File: src/rtl/bicubic_pkg.sv
// Shared constants for the bicubic interpolation datapath: vertical weight table,
// fixed-point fraction width and the column-accumulator FSM states.
package bicubic_pkg;

  localparam int FRAC_BITS = 14;

  // Vertical weight codes, Q1.7 signed: 0, +1.0, +0.5625, +0.25, +0.8125, +0.125, -0.0625, -0.09375
  localparam logic signed [8:0] COEF [0:7] = '{
    9'sd0, 9'sd128, 9'sd72, 9'sd32, 9'sd104, 9'sd16, -9'sd8, -9'sd12
  };

  typedef enum logic [1:0] {
    ST_ACCUM = 2'd0,
    ST_NORM  = 2'd1,
    ST_OUT   = 2'd2
  } col_state_e;

endpackage

File: src/rtl/bicubic_round_clamp.sv
// Round-half-up of a signed fixed-point accumulator to an integer, clamped to 0..255.
// Purely combinational so the horizontal path can reuse it.
module bicubic_round_clamp #(
  parameter int ACC_WIDTH = 36,
  parameter int FRAC_BITS = 14
) (
  input  logic signed [ACC_WIDTH-1:0] acc_i,
  output logic        [7:0]           pixel_o
);

  localparam logic signed [ACC_WIDTH-1:0] RND_BIAS = ACC_WIDTH'(1) << (FRAC_BITS - 1);

  logic signed [ACC_WIDTH-1:0] rounded;
  logic signed [ACC_WIDTH-1:0] shifted;

  assign rounded = acc_i + RND_BIAS;
  assign shifted = rounded >>> FRAC_BITS;

  always_comb begin
    pixel_o = shifted[7:0];
    if (shifted[ACC_WIDTH-1]) begin
      pixel_o = 8'd0;
    end else if (|shifted[ACC_WIDTH-2:8]) begin
      pixel_o = 8'd255;
    end
  end

endmodule

File: src/rtl/bicubic_col_accum.sv
// Vertical pass of the bicubic filter: weights four row products, sums them, then
// rounds/clamps to an 8-bit pixel held under valid/ready backpressure.
module bicubic_col_accum #(
  parameter int INTER_PRODUCT_WIDTH = 24,
  parameter int ACC_WIDTH           = 36,
  parameter int FRAC_BITS           = bicubic_pkg::FRAC_BITS
) (
  input  logic                           clk,
  input  logic                           rst,
  input  logic                           s_valid,
  output logic                           s_ready,
  input  logic [INTER_PRODUCT_WIDTH-1:0] s_row_sum,
  input  logic [2:0]                     s_vweight,
  output logic                           m_valid,
  input  logic                           m_ready,
  output logic [7:0]                     m_pixel
);

  import bicubic_pkg::*;

  col_state_e                  state_q, state_d;
  logic [1:0]                  cnt_q, cnt_d;
  logic signed [ACC_WIDTH-1:0] acc_q, acc_d;
  logic [7:0]                  pix_q, pix_d;
  logic                        m_valid_q, m_valid_d;
  logic                        s_ready_q, s_ready_d;

  logic signed [ACC_WIDTH-1:0] row_ext;
  logic signed [ACC_WIDTH-1:0] coef_ext;
  logic signed [ACC_WIDTH-1:0] prod;
  logic signed [ACC_WIDTH-1:0] acc_base;
  logic [7:0]                  norm_pix;
  logic                        in_fire;
  logic                        out_fire;

  assign row_ext  = {{(ACC_WIDTH-INTER_PRODUCT_WIDTH){s_row_sum[INTER_PRODUCT_WIDTH-1]}}, s_row_sum};
  assign coef_ext = {{(ACC_WIDTH-9){COEF[s_vweight][8]}}, COEF[s_vweight]};
  assign prod     = row_ext * coef_ext;
  // The first row of a window starts a fresh sum, so no separate clear cycle is needed.
  assign acc_base = (cnt_q == 2'd0) ? '0 : acc_q;

  assign in_fire  = s_valid && s_ready_q;
  assign out_fire = m_valid_q && m_ready;

  bicubic_round_clamp #(
    .ACC_WIDTH (ACC_WIDTH),
    .FRAC_BITS (FRAC_BITS)
  ) u_round_clamp (
    .acc_i   (acc_q),
    .pixel_o (norm_pix)
  );

  always_comb begin
    state_d   = state_q;
    cnt_d     = cnt_q;
    acc_d     = acc_q;
    pix_d     = pix_q;
    m_valid_d = m_valid_q;
    s_ready_d = s_ready_q;
    case (state_q)
      ST_ACCUM: begin
        if (in_fire) begin
          acc_d = acc_base + prod;
          cnt_d = cnt_q + 2'd1;
          if (cnt_q == 2'd3) begin
            state_d   = ST_NORM;
            s_ready_d = 1'b0;
          end
        end
      end
      ST_NORM: begin
        pix_d     = norm_pix;
        m_valid_d = 1'b1;
        state_d   = ST_OUT;
      end
      ST_OUT: begin
        if (out_fire) begin
          m_valid_d = 1'b0;
          s_ready_d = 1'b1;
          state_d   = ST_ACCUM;
        end
      end
      default: begin
        state_d   = ST_ACCUM;
        cnt_d     = 2'd0;
        m_valid_d = 1'b0;
        s_ready_d = 1'b1;
      end
    endcase
  end

  always_ff @(posedge clk) begin
    if (rst) begin
      state_q   <= ST_ACCUM;
      cnt_q     <= 2'd0;
      acc_q     <= '0;
      pix_q     <= 8'd0;
      m_valid_q <= 1'b0;
      s_ready_q <= 1'b1;
    end else begin
      state_q   <= state_d;
      cnt_q     <= cnt_d;
      acc_q     <= acc_d;
      pix_q     <= pix_d;
      m_valid_q <= m_valid_d;
      s_ready_q <= s_ready_d;
    end
  end

  assign s_ready = s_ready_q;
  assign m_valid = m_valid_q;
  assign m_pixel = pix_q;

endmodule

File: config.mk
export PLATFORM = ihp-sg13g2
export DESIGN_NAME = bicubic_col_accum
export DESIGN_NICKNAME = d
export VERILOG_FILES = /design/src/rtl/bicubic_pkg.sv /design/src/rtl/bicubic_round_clamp.sv /design/src/rtl/bicubic_col_accum.sv
export SDC_FILE = /design/constraint.sdc
export NUM_CORES = 1
export LEC_CHECK = 0
export ABC_AREA = 1
export BUFFER_PORTS_ARGS = -buffer_cell sg13g2_buf_2
export CORE_ASPECT_RATIO = 2
export CORE_MARGIN = 30
export CORE_UTILIZATION = 29
export DETAILED_ROUTE_END_ITERATION = 12
export PLACE_DENSITY = 0.46
export SETUP_SLACK_MARGIN = 0.2
export SLEW_MARGIN = 10
export SYNTH_ARGS = -nofsm -noshare
export SYNTH_HDL_FRONTEND = slang
export SYNTH_SLANG_ARGS = --single-unit
File: constraint.sdc
create_clock -name clk -period 10.4 [get_ports clk]
set_input_delay 0.52 -clock clk [delete_from_list [all_inputs] [get_ports clk]]
set_output_delay 0.52 -clock clk [all_outputs]
set_load 0.02 [all_outputs]
==> results of run 1 <==
cell usage after synthesis, drive strengths merged, types with 32 or more instances:
cell | number | area share
nand2 | 262 | 0.12
xor2 | 220 | 0.18
nor2 | 193 | 0.081
inv | 149 | 0.048
xnor2 | 125 | 0.10
a21oi | 103 | 0.054
o21ai | 97 | 0.050
nand3 | 82 | 0.042
buf | 72 | 0.039
nor2b | 59 | 0.031
a21o | 54 | 0.039
dfrbpq | 48 | 0.13
and2 | 47 | 0.024
a22oi | 32 | 0.020
area by class of cell:
| type | count | area (µm²) | area share |
|---|---|---|---|
| Multi-Input combinational cell | 1345 | 13800 | 0.749 |
| Sequential cell | 48 | 2350 | 0.128 |
| Inverter | 149 | 844 | 0.0459 |
| Timing Repair Buffer | 82 | 668 | 0.0363 |
| Clock buffer | 9 | 408 | 0.0222 |
| Tie cell | 48 | 348 | 0.0190 |
state kept, by name, indices dropped and copies added (netlist names):
name,count
acc_q,34
m_pixel,8
cnt_q,2
state_q,2
m_valid,1
s_ready,1
worst paths after layout:
check,from,to,depth (start not counted)
max reg2reg,cnt_q[0],acc_q[34],34
min,s_ready,s_ready,2
max,s_vweight[2],acc_q[34],41
min reg2reg,s_ready,s_ready,2
power breakdown:
part | total (W) | internal (W) | switching [W]
clock network | 0.000183 | 0.000126 | 0.0000547
logic | 0.00105 | 0.000464 | 0.000581
registers | 0.000337 | 0.000312 | 0.0000243
total | 0.00156 | 0.000901 | 0.000660
logic make-up after synthesis:
logic type,share of synthesized area
buffers and inverters,0.0864
and+or+nand+nor,0.334
AOI/OAI and AO/OA,0.162
DFF,0.133
other,0.000411
xor gates and xnor gates,0.284
per-stage QoR:
| stage | util | setup slack, ps |
|---|---|---|
| finish | 0.304 | 6120 |
| global route | 0.304 | 5700 |
| CTS | 0.304 | 6150 |
| detailed placement | 0.297 | 5960 |
| global placement | 0.297 | 5990 |
| floorplan | - | 6690 |
tightest hold or removal path: cells and delay by family (launching register included):
kind | cells | cell delay, ps
AND/OR/NAND/NOR | 2 | 80
flip-flops | 1 | 180
routing by layer:
layer,part of all wire,GRT usage
Metal3,0.47,0.0836
Metal4,0.023,0.00146
Metal2,0.51,0.111
Metal5,0,0
==> flow_metrics.env, run 1 <==
export IMPL_run_status="finished, final reports clean"
export IMPL_dr_total_vias=9418
export IMPL_initial_antenna_violation_count=0
export IMPL_num_tap_cells=0
export IMPL_drtPass1Iterations=5
export IMPL_cts_root_buffer_cell="buf_16"
export IMPL_synthToLayoutAreaGrowth_pct=4.18
export IMPL_max_slew_worst_pin_slew_ps=418
export IMPL_ant_nets=0
export IMPL_core_area_um2=60400
export IMPL_timing_final_max_slew_violations=0
export IMPL_maxClockFrequency_mhz=234
export IMPL_wl_metal2_mm=17.6
export IMPL_routedWlPerCell_um=20.5
export IMPL_yosysUniqueCellTypes=33
export IMPL_drt_vias_per_instance=5.60
export IMPL_cp_num_buf_inv=4
export IMPL_cp_slowest_stage_delay_ps=210
export IMPL_clkLatencyLatePin_ps=170
export IMPL_die_w_um=234
export IMPL_start_util=0.292
export IMPL_grt_setup_unrepaired="false"
export IMPL_floorplan_die_area_um2=95800
export IMPL_post_cts_hold_buffer_count=0
export IMPL_drive_above_1_share=0.0672
export IMPL_synthesis_area_um2=17600
export IMPL_tritoncts_num_sinks=48
export IMPL_setup_viol_count_final=0
export IMPL_first_global_vias=9832
export IMPL_critPathRequiredTime_ps=10450
export IMPL_power_density_over_the_cells_nw_per_um2=85.1
export IMPL_setup_fix_bufs_post_cts=0
export IMPL_hold_slack_ps=295
export IMPL_cts_tree="done"
export IMPL_route_metal4_wl_um=781
export IMPL_total_power_w=0.00156
export IMPL_route_final_wire_length_mm=34.5
export IMPL_drc=0
export IMPL_final_instance_count_excl_fill=1681
export IMPL_period_minus_slack_ps=4280
export IMPL_cts_clk_slew_worst_paths_ps=20
export IMPL_grt_util_all_layers=0.0484
export IMPL_totalNegativeSetupSlack_ps=0
export IMPL_worstPathArrival_ps=4330
export IMPL_cts_resized=0
export IMPL_port_buffer_count=40
export IMPL_post_dp_cell_area_um2=18000
export IMPL_maximum_number_of_pins_on_one_net_before_global_route_repair=9
export IMPL_cp_start_kind="input port"
export IMPL_crit_type="input port to register"
export IMPL_cts_htree_levels=3
export IMPL_timing_slew_headroom=0.833
export IMPL_die_h_um=409
export IMPL_fillers=4319
export IMPL_number_of_rows_created_at_floorplan=92
export IMPL_setup_worst_path_end_class="register"
export IMPL_antenna_cells=0
export IMPL_top_level_ports=41
export IMPL_vdd_ir_drop_max_mv=1.67
export IMPL_r2r_slack_ps=7040
export IMPL_ctsLongestPathBuffers=2
export IMPL_fin_area_um2=18400
export IMPL_wire_length_of_the_first_global_routing_pass_mm=55.8
export IMPL_detailroute_wirelength_metal3_mm=16.2
export IMPL_cpMaxStageDelayCell="buf_1"
export IMPL_commonest_non_fill_non_tap_cells_in_the_layout="nand2_1, xor2_1, nor2_1"
export IMPL_timing_hold_violations_final=0
export IMPL_max_cap_viol_count=0
export IMPL_dr_iter_0_viols=303
export IMPL_critical_path_most_common_cell="nand2_2"
export IMPL_ys_seq_elements=48
export IMPL_place_gp_congestion=0.500
export IMPL_yosys_most_used_dff="dfrbpq_1"
export IMPL_grt_overflow=0
export IMPL_power_leakage_nw=2660
export IMPL_seq_total_area_yosys=0.133
export IMPL_min_period_over_period=0.411
export IMPL_finalNetCount=1714
export IMPL_ys_warnings_count=1
export IMPL_critical_path_top_delay_family="simple AND/OR/NAND/NOR gates"
export IMPL_crit_path_max_fanout=8
export IMPL_tritoncts_buffers=9
export IMPL_place_detailed_hpwl_mm=30.3
export IMPL_finClkSkew_ps=4.78
export IMPL_min_delay_path_class="register to register"
export IMPL_dpl_cell_count=1672
export IMPL_postSynthAreaPerCell_um2=10.9
export IMPL_drv_fanout=0
export IMPL_synthesis_instances=1615
No activity file was read; power rests on OpenSTA's default activity.
==> run 2, diff against run 1 <==
ABC_AREA = 0   (was 1)
PLACE_DENSITY = 0.47   (was 0.46)
clock period = 3.87 ns   (was 10.4 ns; I/O delays follow)
==> flow_metrics.env, run 2 <==
export IMPL_maximum_number_of_pins_on_one_net_before_global_route_repair=9
export IMPL_r2r_end="acc_q[19]"
export IMPL_critPathRequiredTime_ps=3910
export IMPL_finalNetCount=3166
export IMPL_tritoncts_num_sinks=48
export IMPL_crit_path_max_fanout=7
export IMPL_final_instance_count_excl_fill=3133
export IMPL_timing_hold_violations_final=0
export IMPL_min_delay_path_class="input port to register"
export IMPL_post_synth_and_or_nand_nor_area_fraction=0.343
export IMPL_synth_cells_most_frequent="nand2_1, xnor2_1, nor2_1"
export IMPL_post_synth_mux_area_share=0.0212
export IMPL_sequential_area_um2=2350
export IMPL_min_period_over_period=0.990
export IMPL_commonest_non_fill_non_tap_cells_in_the_layout="buf_1, nand2_1, xnor2_1"
export IMPL_route_final_wire_length_mm=69.6
export IMPL_max_cap_viol_count=0
export IMPL_die_w_um=274
export IMPL_antenna_cells=0
export IMPL_synth_compound_gate_area_share=0.233
export IMPL_run_status="finished, final reports clean"
export IMPL_synth_comb_area_leader="simple AND/OR/NAND/NOR gates"
export IMPL_clkLatencyLatePin_ps=170
export IMPL_largest_register_ffs=34
export IMPL_post_dp_cell_area_um2=30500
export IMPL_number_of_rows_created_at_floorplan=113
export IMPL_seq_total_area_yosys=0.0888
export IMPL_synthXorXnorAreaFrac=0.177
export IMPL_start_util=0.291
export IMPL_r2r_slack_ps=160
export IMPL_post_cts_hold_buffer_count=0
export IMPL_ant_nets=0
export IMPL_core_area_um2=91000
export IMPL_grt_util_all_layers=0.0666
export IMPL_cts_clk_slew_worst_paths_ps=20
export IMPL_cts_htree_levels=3
export IMPL_synthesis_area_um2=26500
export IMPL_fillers=6321
export IMPL_crit_path_start="s_vweight[0]"
export IMPL_finClkSkew_ps=6.39
export IMPL_period_minus_slack_ps=3830
export IMPL_crit_type="input port to register"
export IMPL_yosysUniqueCellTypes=40
export IMPL_total_power_w=0.00460
export IMPL_grt_setup_unrepaired="true"
export IMPL_initial_antenna_violation_count=0
export IMPL_cpMaxStageDelayCell="and4_1"
export IMPL_first_global_vias=18100
export IMPL_synth_top_cells_by_area="xnor2_1, dfrbpq_1, nand2_1"
export IMPL_yosys_most_used_dff="dfrbpq_1"
export IMPL_max_slew_worst_pin_slew_ps=417
export IMPL_cts_tree="done"
export IMPL_synthToLayoutAreaGrowth_pct=23.5
export IMPL_dr_total_vias=18100
export IMPL_postSynthAreaPerCell_um2=11.0
export IMPL_multi_input_comb_area_um2=20900
export IMPL_drc=0
export IMPL_timing_final_max_slew_violations=0
export IMPL_ctsLongestPathBuffers=2
export IMPL_tritoncts_buffers=9
export IMPL_drv_fanout=0
export IMPL_drive_above_1_share=0.108
export IMPL_top_register="acc_q"
export IMPL_totalNegativeSetupSlack_ps=0
export IMPL_cp_start_kind="input port"
export IMPL_setup_viol_count_final=0
export IMPL_r2r_worst_path_cells=37
export IMPL_power_leakage_nw=3750
export IMPL_post_synth_top_count_cell="nand2_1"
export IMPL_place_detailed_hpwl_mm=57.3
export IMPL_top_level_ports=41
export IMPL_timing_slew_headroom=0.834
export IMPL_floorplan_die_area_um2=133000
export IMPL_num_tap_cells=0
export IMPL_place_gp_congestion=0.490
export IMPL_port_buffer_count=40
export IMPL_wire_length_of_the_first_global_routing_pass_mm=110
export IMPL_drt_vias_per_instance=5.78
export IMPL_power_density_over_the_cells_nw_per_um2=141
export IMPL_setup_worst_path_end_class="register"
export IMPL_routedWlPerCell_um=22.2
export IMPL_grt_overflow=0
export IMPL_cp_slowest_stage_delay_ps=240
export IMPL_ys_seq_elements=48
export IMPL_worst_r2r_startpoint="cnt_q[1]"
export IMPL_yosys_area_top_type_share=0.133
export IMPL_drtPass1Iterations=5
export IMPL_dpl_cell_count=2987
export IMPL_cts_root_buffer_cell="buf_16"
export IMPL_vdd_ir_drop_max_mv=9.20
export IMPL_fin_area_um2=32700
export IMPL_critical_path_most_common_cell="buf_1"
export IMPL_ys_warnings_count=1
export IMPL_crit_end="acc_q[19]"
export IMPL_die_h_um=487
export IMPL_worstPathArrival_ps=3870
export IMPL_dr_iter_0_viols=792
export IMPL_maxClockFrequency_mhz=261
export IMPL_mostFrequentLayoutCell="buf_1"
export IMPL_synthesis_instances=2411
export IMPL_synthDominantAreaCellType="xnor2_1"
run 2: cell types whose count changed after synthesis, moves of 41 or more:
cell      previous run  this run
o21ai_1             97       191
buf_2                9        64
nor3_1              13        56
xor2_1             220        81
a21oi_1            100       209
a22oi_1             32        88
a221oi_1             0        49
buf_1               51       158
nand2_1            220       283
nand2b_1            30        71
inv_1              141        60
xnor2_1            125       242
run 2: kinds of logic after synthesis:
family,count (synthesis)
AO/OA/AOI/OAI,606
XOR/XNOR,323
buffers and inverters,357
flip-flops,48
multiplexers,31
other,1
AND/OR/NAND/NOR,1045
run 2: where the power goes:
group,switching (W),internal [W]
Sequential,0.0000917,0.000804
Combinational,0.00167,0.00154
Clock,0.000156,0.000338
run 2: how the worst min path moves through the flow:
stage	startpoint	endpoint	slack, ps	depth (start not counted)
6_report	rst	acc_q[17]	210	2
5_1_grt	rst	acc_q[17]	220	2
4_1_cts	rst	acc_q[17]	210	2
3_5_place_dp	acc_q[16]	acc_q[16]	290	2
3_3_place_gp	acc_q[6]	acc_q[6]	290	2
2_1_floorplan	acc_q[16]	acc_q[16]	270	2
run 2: metrics by stage:
step,util,hold WS [ps],setup WS [ps]
finish,0.359,208,39.6
floorplan,-,273,287
global placement,0.335,285,-206
global route,0.359,219,-220
detailed placement,0.335,290,-261
CTS,0.349,209,201
run 2: area by class of cell:
type,instances,share of cell area
tie,48,0.0107
multi-input combinational,2005,0.638
clock buffer,9,0.0125
sequential,48,0.0719
inverter,61,0.0105
timing repair buffer,962,0.257
run 2: worst max-delay path, delay by kind of cell:
family	cells	cell delay, ps
compound gates	4	430
xor+xnor	4	490
buf+inv	29	2190
simple gates	5	560
run 2: repair_timing:
action | 4_1_cts | 5_1_grt
setup buffers | 72 | 65
pin swaps | 72 | 121
endpoints found under the setup margin | 8 | 13
gates resized for setup | 63 | 78
run 2: metal layers:
layer	global-route usage	wire, µm
Metal2	0.157	35000
Metal3	0.113	32400
Metal4	0.00103	2030
Metal5	0	56
==> run 3, diff against run 2 <==
CORE_UTILIZATION = 61   (was 29)
PLACE_DENSITY = 0.84   (was 0.47)
==> flow_metrics.env, run 3 (synthesized netlist as in run 2, its figures left out) <==
export IMPL_wl_metal2_mm=34.4
export IMPL_cts_clk_slew_worst_paths_ps=20
export IMPL_largest_register_ffs=34
export IMPL_core_area_um2=42800
export IMPL_routedWlPerCell_um=25.1
export IMPL_finalNetCount=2908
export IMPL_critPathRequiredTime_ps=3910
export IMPL_wire_length_of_the_first_global_routing_pass_mm=105
export IMPL_ctsLongestPathBuffers=2
export IMPL_start_util=0.620
export IMPL_cts_tree="done"
export IMPL_r2r_slack_ps=-50
export IMPL_max_cap_viol_count=0
export IMPL_die_w_um=207
export IMPL_post_cts_hold_buffer_count=0
export IMPL_drive_above_1_share=0.100
export IMPL_dr_max_layer_used="Metal5"
export IMPL_logic_gate_share_of_total_power=0.690
export IMPL_swShare=0.438
export IMPL_drt_vias_per_instance=6.89
export IMPL_cp_slowest_stage_delay_ps=250
export IMPL_crit_type="input port to register"
export IMPL_crit_end="acc_q[32]"
export IMPL_vdd_ir_drop_max_mv=7.09
export IMPL_grt_setup_unrepaired="true"
export IMPL_crit_path_max_fanout=8
export IMPL_timing_final_max_slew_violations=0
export IMPL_setup_viol_count_final=6
export IMPL_route_final_wire_length_mm=72.2
export IMPL_worst_r2r_startpoint="cnt_q[0]"
export IMPL_min_delay_path_class="input port to register"
export IMPL_finClkSkew_ps=2.46
export IMPL_dpl_cell_count=2753
export IMPL_cts_htree_levels=3
export IMPL_ant_nets=0
export IMPL_max_slew_worst_pin_slew_ps=443
export IMPL_final_instance_count_excl_fill=2875
export IMPL_final_core_utilization=0.715
export IMPL_clkLatencyLatePin_ps=160
export IMPL_die_h_um=355
export IMPL_maxClockFrequency_mhz=245
export IMPL_num_tap_cells=0
export IMPL_floorplan_die_area_um2=73500
export IMPL_drc=0
export IMPL_power_leakage_nw=983
export IMPL_min_period_over_period=1.05
export IMPL_grt_util_all_layers=0.118
export IMPL_run_status="finished with violations"
export IMPL_power_internal_w=0.00252
export IMPL_r2r_worst_path_cells=26
export IMPL_commonest_non_fill_non_tap_cells_in_the_layout="buf_1, nand2_1, xnor2_1"
export IMPL_dr_iter_0_viols=2189
export IMPL_cp_start_kind="input port"
export IMPL_dr_total_vias=19800
export IMPL_crit_path_start="s_vweight[2]"
export IMPL_tritoncts_buffers=9
export IMPL_pwr_share_seq=0.202
export IMPL_grt_overflow=0
export IMPL_drv_fanout=0
export IMPL_worstPathArrival_ps=4110
export IMPL_switching_power_w=0.00197
export IMPL_worst_hold_startpoint="rst"
export IMPL_period_minus_slack_ps=4080
export IMPL_port_buffer_count=40
export IMPL_cpMaxStageDelayCell="a221oi_1"
export IMPL_timing_slew_headroom=0.823
export IMPL_dpl_worst_slack_ps=-265
export IMPL_setup_worst_path_end_class="register"
export IMPL_maximum_number_of_pins_on_one_net_before_global_route_repair=9
export IMPL_power_density_over_the_cells_nw_per_um2=147
export IMPL_antenna_cells=0
export IMPL_timing_hold_violations_final=0
export IMPL_top_register="acc_q"
export IMPL_layout_setup_ws_ps=-209
export IMPL_drtPass1Iterations=5
export IMPL_initial_antenna_violation_count=0
export IMPL_detailroute_wirelength_metal3_mm=20.4
export IMPL_place_detailed_hpwl_mm=57.1
export IMPL_violated_checks="negative setup slack"
export IMPL_r2r_end="acc_q[32]"
export IMPL_number_of_rows_created_at_floorplan=77
export IMPL_tritoncts_num_sinks=48
export IMPL_top_level_ports=41
export IMPL_route_metal4_wl_mm=17.3
export IMPL_synthToLayoutAreaGrowth_pct=15.5
export IMPL_place_gp_congestion=0.559
export IMPL_clockPowerShare=0.108
export IMPL_cts_root_buffer_cell="buf_16"
export IMPL_mostFrequentLayoutCell="buf_1"
export IMPL_first_global_vias=16200
-- run 3: area by class of cell --
class / count / area [µm²]
flip-flops and latches: 48 / 2350
fillers: 2002 / 12200
clock buffers: 9 / 408
repair buffers: 704 / 6290
multi-input cells: 2005 / 20800
inverters: 61 / 343
tie cells: 48 / 348
-- run 3: power groups by stage --
stage          clock [W]  sequential [W]  combinational (W)
6_report        0.000484        0.000905            0.00310
5_1_grt         0.000507        0.000918            0.00335
3_5_place_dp           0        0.000910            0.00272
2_1_floorplan          0        0.000822            0.00205
4_1_cts         0.000490        0.000905            0.00281
3_3_place_gp           0        0.000905            0.00261
-- run 3: through the flow --
| step | power [W] | hold WS [ps] | TNS (ps) | instance area [µm²] |
|---|---|---|---|---|
| floorplan | 0.00287 | 273 | 0 | 26800 |
| global placement | 0.00351 | 284 | 0 | 28600 |
| detailed placement | 0.00363 | 295 | -1260 | 28600 |
| CTS | 0.00420 | 199 | 0 | 29700 |
| global route | 0.00477 | 202 | -2060 | 30600 |
| finish | 0.00449 | 203 | -707 | 30600 |
-- run 3: repair_timing --
item / in CTS / in global routing
resized for setup: 60 / 73
endpoints found under the setup margin: 9 / 12
setup buffers: 53 / 60
pin swaps: 91 / 99
-- run 3: how the worst min path moves through the flow --
stage	endpoint	slack, ps	cells after the start
6_report	state_q[1]	200	2
5_1_grt	state_q[1]	200	2
4_1_cts	state_q[1]	200	2
3_5_place_dp	acc_q[6]	300	2
3_3_place_gp	acc_q[6]	280	2
2_1_floorplan	acc_q[16]	270	2
-- run 3: worst max-delay path: cells and delay by family --
family	cells	cell delay (ps)
AND/OR/NAND/NOR	8	940
buffers and inverters	11	1150
XOR/XNOR	5	800
AO/OA/AOI/OAI	8	1040
-- run 3: metal layers --
| layer | global-route usage | vias to the layer above |
|---|---|---|
| Metal1 | - | 9084 |
| Metal2 | 0.343 | 8562 |
| Metal3 | 0.114 | 2129 |
| Metal4 | 0.0446 | 24 |
| Metal5 | 0 | - |
